$ cat src/rtl/lsu_mem_bridge.sv
// Single-outstanding bridge from an LSU request port to a simple 8-byte memory model.
// Optional misalignment trapping: define LSU_BRIDGE_MISALIGN_CHECK_EN.
`timescale 1ns/1ps
module lsu_mem_bridge #(
    parameter logic [63:0] PMEM_BASE = 64'h0000_0000_8000_0000,
    parameter logic [63:0] PMEM_SIZE = 64'h0000_0000_0800_0000
) (
    input  logic        clock,
    input  logic        reset,
    input  logic        req_valid,
    output logic        req_ready,
    input  logic        req_wen,
    input  logic [63:0] req_addr,
    input  logic [63:0] req_wdata,
    input  logic [1:0]  req_size,
    input  logic        req_signed,
    output logic        resp_valid,
    input  logic        resp_ready,
    output logic [63:0] resp_rdata,
    output logic        resp_err,
    output logic        mem_rd_en,
    output logic [63:0] mem_rd_addr,
    input  logic [63:0] mem_rd_data,
    output logic        mem_we_en,
    output logic [63:0] mem_we_addr,
    output logic [63:0] mem_we_data,
    output logic [7:0]  mem_we_mask,
    output logic [1:0]  dbg_state_o
);

    localparam logic [1:0] S_IDLE   = 2'd0;
    localparam logic [1:0] S_ACCESS = 2'd1;
    localparam logic [1:0] S_RESP   = 2'd2;

    logic [1:0]  state_q, state_d;
    logic [63:0] addr_q, addr_d;
    logic [63:0] wdata_q, wdata_d;
    logic [1:0]  size_q, size_d;
    logic        signed_q, signed_d;
    logic        wen_q, wen_d;
    logic        rd_en_q, rd_en_d;
    logic        we_en_q, we_en_d;
    logic        resp_valid_q, resp_valid_d;
    logic [63:0] resp_rdata_q, resp_rdata_d;
    logic        resp_err_q, resp_err_d;

    logic        accept;
    logic [64:0] req_last;
    logic [64:0] pmem_last;
    logic        range_err;
    logic        misalign_err;
    logic        req_err;
    logic [63:0] load_ext;
    logic [7:0]  size_mask;

    // Handshakes are valid/ready: a transfer happens on a rising edge where both are 1;
    // the sender holds its payload stable while valid is high and ready is low.
    assign accept = req_valid && req_ready;

    // Range math is 65 bits wide so an access wrapping past 2^64 is caught.
    always_comb begin
        req_last  = {1'b0, req_addr} + (65'd1 << req_size) - 65'd1;
        pmem_last = {1'b0, PMEM_BASE} + {1'b0, PMEM_SIZE} - 65'd1;
        range_err = ({1'b0, req_addr} < {1'b0, PMEM_BASE}) || (req_last > pmem_last);
    end

`ifdef LSU_BRIDGE_MISALIGN_CHECK_EN
    always_comb begin
        case (req_size)
            2'd1:    misalign_err = req_addr[0];
            2'd2:    misalign_err = |req_addr[1:0];
            2'd3:    misalign_err = |req_addr[2:0];
            default: misalign_err = 1'b0;
        endcase
    end
`else
    assign misalign_err = 1'b0;
`endif

    assign req_err = range_err || misalign_err;

    always_comb begin
        case (size_q)
            2'd0:    load_ext = {{56{signed_q & mem_rd_data[7]}},  mem_rd_data[7:0]};
            2'd1:    load_ext = {{48{signed_q & mem_rd_data[15]}}, mem_rd_data[15:0]};
            2'd2:    load_ext = {{32{signed_q & mem_rd_data[31]}}, mem_rd_data[31:0]};
            default: load_ext = mem_rd_data;
        endcase
    end

    always_comb begin
        case (size_q)
            2'd0:    size_mask = 8'h01;
            2'd1:    size_mask = 8'h03;
            2'd2:    size_mask = 8'h0F;
            default: size_mask = 8'hFF;
        endcase
    end

    always_comb begin
        state_d      = state_q;
        addr_d       = addr_q;
        wdata_d      = wdata_q;
        size_d       = size_q;
        signed_d     = signed_q;
        wen_d        = wen_q;
        rd_en_d      = 1'b0;
        we_en_d      = 1'b0;
        resp_valid_d = resp_valid_q;
        resp_rdata_d = resp_rdata_q;
        resp_err_d   = resp_err_q;
        case (state_q)
            S_IDLE: begin
                if (accept) begin
                    addr_d       = req_addr;
                    wdata_d      = req_wdata;
                    size_d       = req_size;
                    signed_d     = req_signed;
                    wen_d        = req_wen;
                    resp_rdata_d = 64'd0;
                    resp_err_d   = req_err;
                    if (req_err) begin
                        state_d      = S_RESP;
                        resp_valid_d = 1'b1;
                    end else begin
                        state_d = S_ACCESS;
                        rd_en_d = !req_wen;
                        we_en_d = req_wen;
                    end
                end
            end
            S_ACCESS: begin
                resp_rdata_d = wen_q ? 64'd0 : load_ext;
                resp_valid_d = 1'b1;
                state_d      = S_RESP;
            end
            S_RESP: begin
                if (resp_ready) begin
                    resp_valid_d = 1'b0;
                    state_d      = S_IDLE;
                end
            end
            default: begin
                resp_valid_d = 1'b0;
                state_d      = S_IDLE;
            end
        endcase
    end

    always_ff @(posedge clock or posedge reset) begin
        if (reset) begin
            state_q      <= S_IDLE;
            addr_q       <= 64'd0;
            wdata_q      <= 64'd0;
            size_q       <= 2'd0;
            signed_q     <= 1'b0;
            wen_q        <= 1'b0;
            rd_en_q      <= 1'b0;
            we_en_q      <= 1'b0;
            resp_valid_q <= 1'b0;
            resp_rdata_q <= 64'd0;
            resp_err_q   <= 1'b0;
        end else begin
            state_q      <= state_d;
            addr_q       <= addr_d;
            wdata_q      <= wdata_d;
            size_q       <= size_d;
            signed_q     <= signed_d;
            wen_q        <= wen_d;
            rd_en_q      <= rd_en_d;
            we_en_q      <= we_en_d;
            resp_valid_q <= resp_valid_d;
            resp_rdata_q <= resp_rdata_d;
            resp_err_q   <= resp_err_d;
        end
    end

    // Address/data are gated by the flopped enables so they read 0 outside ACCESS.
    assign req_ready   = (state_q == S_IDLE) && !reset;
    assign resp_valid  = resp_valid_q;
    assign resp_rdata  = resp_rdata_q;
    assign resp_err    = resp_err_q;
    assign mem_rd_en   = rd_en_q;
    assign mem_rd_addr = rd_en_q ? addr_q : 64'd0;
    assign mem_we_en   = we_en_q;
    assign mem_we_addr = we_en_q ? addr_q : 64'd0;
    assign mem_we_data = we_en_q ? wdata_q : 64'd0;
    assign mem_we_mask = we_en_q ? size_mask : 8'd0;
    assign dbg_state_o = state_q;

endmodule
$ cat config.mk
export PLATFORM = ihp-sg13g2
export DESIGN_NAME = lsu_mem_bridge
export DESIGN_NICKNAME = d
export VERILOG_FILES = /design/src/rtl/lsu_mem_bridge.sv
export SDC_FILE = /design/constraint.sdc
export NUM_CORES = 1
export LEC_CHECK = 0
export ABC_CLOCK_PERIOD_IN_PS = 3600
export BUFFER_PORTS_ARGS = -buffer_cell sg13g2_buf_4
export CELL_PAD_IN_SITES_DETAIL_PLACEMENT = 1
export CELL_PAD_IN_SITES_GLOBAL_PLACEMENT = 1
export CORE_UTILIZATION = 37
export CTS_CLUSTER_DIAMETER = 30
export DETAILED_ROUTE_END_ITERATION = 8
export HOLD_SLACK_MARGIN = 0.03
export PLACE_DENSITY = 0.84
export SYNTH_ARGS = -nofsm -noshare
export SYNTH_HDL_FRONTEND = slang
export SYNTH_SLANG_ARGS = --single-unit
$ cat constraint.sdc
create_clock -name clock -period 3.6 [get_ports clock]
set_input_delay 0.36 -clock clock [delete_from_list [all_inputs] [get_ports clock]]
set_output_delay 0.36 -clock clock [all_outputs]
set_load 0.01 [all_outputs]
==> results.py <==
metrics = {
    "outcome": {
        "status": "finished, violations left",
        "failed_checks": "fanout limit",
    },
    "synthesis": {
        "synth_cell_type_count": 41,
        "synth_seq_cells": 202,
        "synthesis.area_sq_um": 22700,
        "synth_compound_area_frac": 0.122,
        "synthMuxAreaShare": 0.0926,
        "syn_nets": 1620,
        "synth-xor-area-share": 0.0121,
        "synth_top_area_cell": "dfrbpq_1",
        "yosys_warnings": 1,
        "syn_inst": 1420,
        "synth_top_area_share": 0.435,
        "synth-simple-area-share": 0.257,
        "synth_comb_area_leader": "simple AND/OR/NAND/NOR gates",
        "synthTopCellsByArea": "dfrbpq_1 (44%), mux2_1 (9.3%), and2_1 (9.0%)",
        "yosysSeqAreaShare": 0.435,
        "avgSynthCellArea_sq_um": 16.0,
        "ys.flop_type": "dfrbpq_1",
    },
    "hold_path": {
        "hold_end": "mem_rd_en$_DFF_PP0_",
        "hold_path_class": "in -> reg",
        "min_from": "req_wen",
        "whs_path_depth": 2,
    },
    "worst_setup_path": {
        "crit_type": "in -> reg",
        "reg2reg_depth": 8,
        "reg2reg_to": "resp_rdata[27]$_DFFE_PP0P_",
        "reg2reg_from": "dbg_state_o[0]$_DFFE_PP0P_",
        "crit_fanout": 8,
        "worstPathArrival_ns": 2.78,
        "ff2ff_setup_slack_ns": 1.59,
        "cp_top_family": "simple AND/OR/NAND/NOR gates",
        "start_kind": "primary input",
        "cp.required_ns": 3.87,
        "crit_chain": "buf_4 -> buf_1 -> and4_1 -> and2_1 -> nand4_1 -> a22oi_1 -> nand3_1 -> nor4_1 -> nand4_1 -> nor4_2 -> and4_1 -> and4_1 -> and3_1",
        "crit_buf_inv": 2,
        "cpPeakStageDelay_ns": 0.28,
        "slowest_stage": "and4_1",
        "crit_top_cell": "and4_1",
        "end_kind": "register",
    },
    "cells_and_area": {
        "layout_common_cells": "buf_4 (470), and2_1 (225), dfrbpq_1 (202)",
        "fin_nets": 2186,
        "layout-drive-gt1-share": 0.306,
        "final_common_cell": "buf_4",
        "area_growth_pct": 46.5,
        "antenna_cells": 0,
    },
    "place": {
        "io_buffer_count": 470,
        "post-dp-hpwl_mm": 60.9,
        "place_congestion": 0.600,
    },
    "die": {
        "floorplan.rows": 65,
        "core_sq_um": 60700,
        "dieArea_sq_um": 80000,
        "start_util": 0.374,
        "pin_count": 471,
        "dieWidth_microns": 283,
        "num_tap_cells": 0,
        "die_h_microns": 283,
    },
    "route": {
        "via_count": 13200,
        "wl_metal3_mm": 34.3,
        "route.detailed.drc": 0,
        "viasPerCell": 6.53,
        "drtIter0Drc": 974,
        "metal2_length_mm": 43.3,
        "drtPass1Iterations": 5,
        "metal4_length_mm": 2.60,
        "ant_nets": 0,
        "routed_wl_mm": 80.2,
        "routedWlPerCell_microns": 39.5,
    },
    "clocking": {
        "cts_buffers": 78,
        "cts-root-buf": "buf_8",
        "clk_pin_slew_ns": 0.02,
        "clk_path_buf_depth": 3,
        "hold_buffers": 0,
        "clock_latency_ns": 0.41,
        "cts_setup_buffers": 0,
        "cts_tree": "done",
        "post_cts_resize_count": 0,
        "cts_sinks": 202,
        "htree_levels": 4,
    },
    "sta": {
        "tns_ns": 0,
        "hold-worst-slack_ns": 0.119,
        "drv_slew": 0,
        "drv_fanout": 1,
        "setup_viol": 0,
        "fin_crit_sh": 0.697,
        "rsz0062_at_grt": "no",
        "fmax_mhz": 399,
        "min_period_ns": 2.51,
        "hold_viol_final": 0,
        "fin_skew_ns": 0.0286,
        "tightestPinTransition_ns": 0.508,
        "max-slew-margin-rel": 0.797,
    },
    "flow_run": {
        "drv_cap": 0,
    },
    "pwr": {
        "p_per_area_nw_per_um2": 277,
        "finalPower_uw": 9210,
        "p_leak_uw": 1.84,
        "vdd_drop_max_v": 0.00377,
    },
    "global_routing": {
        "grt_max_degree": 17,
        "grt_overflow": 0,
        "first_global_vias": 13600,
        "grt_util_all_layers": 0.128,
        "grt_pass1_wl_mm": 116,
        "grt_antenna_before_repair": 0,
    },
}
Yosys cell counts (12+ instances only):
cell        n
buf_1      87
a21o_1     15
xnor2_1    12
and4_1     14
nor4_2     15
nor2_1     51
and3_1     14
nor3_1     19
buf_8      16
nand3_1    35
a22oi_1    39
nor4_1     22
dfrbpq_1  202
buf_2      21
buf_4      21
mux2_1    116
inv_1      37
nand4_1    19
nor2b_1    16
a21oi_1   102
and2_1    225
o21ai_1   117
nand2_1   116
nand2b_1   14
worst max path at each step:
stage,depth (start not counted),startpoint,end,slack [ns]
floorplan,1,reset,addr_q[0]$_DFFE_PP0P_,1.29
global placement,13,req_addr[29],mem_we_en$_DFF_PP0_,0.78
detailed placement,13,req_addr[29],mem_we_en$_DFF_PP0_,0.72
CTS,13,req_addr[29],mem_we_en$_DFF_PP0_,1.13
global route,13,req_addr[29],mem_we_en$_DFF_PP0_,0.92
finish,13,req_addr[29],mem_we_en$_DFF_PP0_,1.09
final cells by class:
type,instances,area [sq um]
Sequential cell,202,9900
Clock buffer,94,3980
Inverter,37,203
Fill cell,3915,27400
Clock inverter,29,225
Timing Repair Buffer,634,8010
Multi-Input combinational cell,1033,11000
stage by stage:
| stage | setup slack (ns) | cells | utilization | cell area (sq um) |
|---|---|---|---|---|
| final | 1.09 | 2029 | 0.548 | 33300 |
| after global routing | 0.924 | 2029 | 0.548 | 33300 |
| after CTS | 1.13 | 2029 | 0.548 | 33300 |
| after detailed placement | 0.718 | 1906 | 0.479 | 29100 |
| after global placement | 0.784 | 1906 | 0.479 | 29100 |
| after floorplan | 1.29 | 1420 | - | 22700 |
metal layers:
metal | GRT usage | share of wire
Metal4 | 0.00193 | 0.032
Metal3 | 0.193 | 0.43
Metal5 | 0 | 0.00045
Metal2 | 0.334 | 0.54
where the power goes:
| part | internal (uW) | total (uW) | switching [uW] |
|---|---|---|---|
| combinational | 373 | 770 | 397 |
| sequential | 3450 | 3640 | 184 |
| clock | 3560 | 4800 | 1240 |
| total | 7390 | 9210 | 1820 |
flip-flops by register name, indices dropped and copies added (netlist names):
signal and flops:
mem_rd_en 1, wen_q 1, signed_q 1, resp_err 1, addr_q 64, mem_we_en 1
resp_rdata 64, dbg_state_o 2, size_q 2, wdata_q 64, resp_valid 1
kinds of logic (layout without fill, tap and decap cells):
group                     after synthesis  in the layout
DFF                                   202            202
muxes                                 116            116
buffers and inverters                 185            794
AOI/OAI and AO/OA                     285            285
and+or+nand+nor                       613            613
xor gates and xnor gates               19             19
worst register-to-register path, delay by kind of cell (launching register included):
family | cells | stage delay [ns]
DFF | 1 | 0.27
and+or+nand+nor | 3 | 0.45
buffers and inverters | 3 | 0.64
AOI/OAI and AO/OA | 2 | 0.51
No activity file was read; power rests on OpenSTA's default activity.
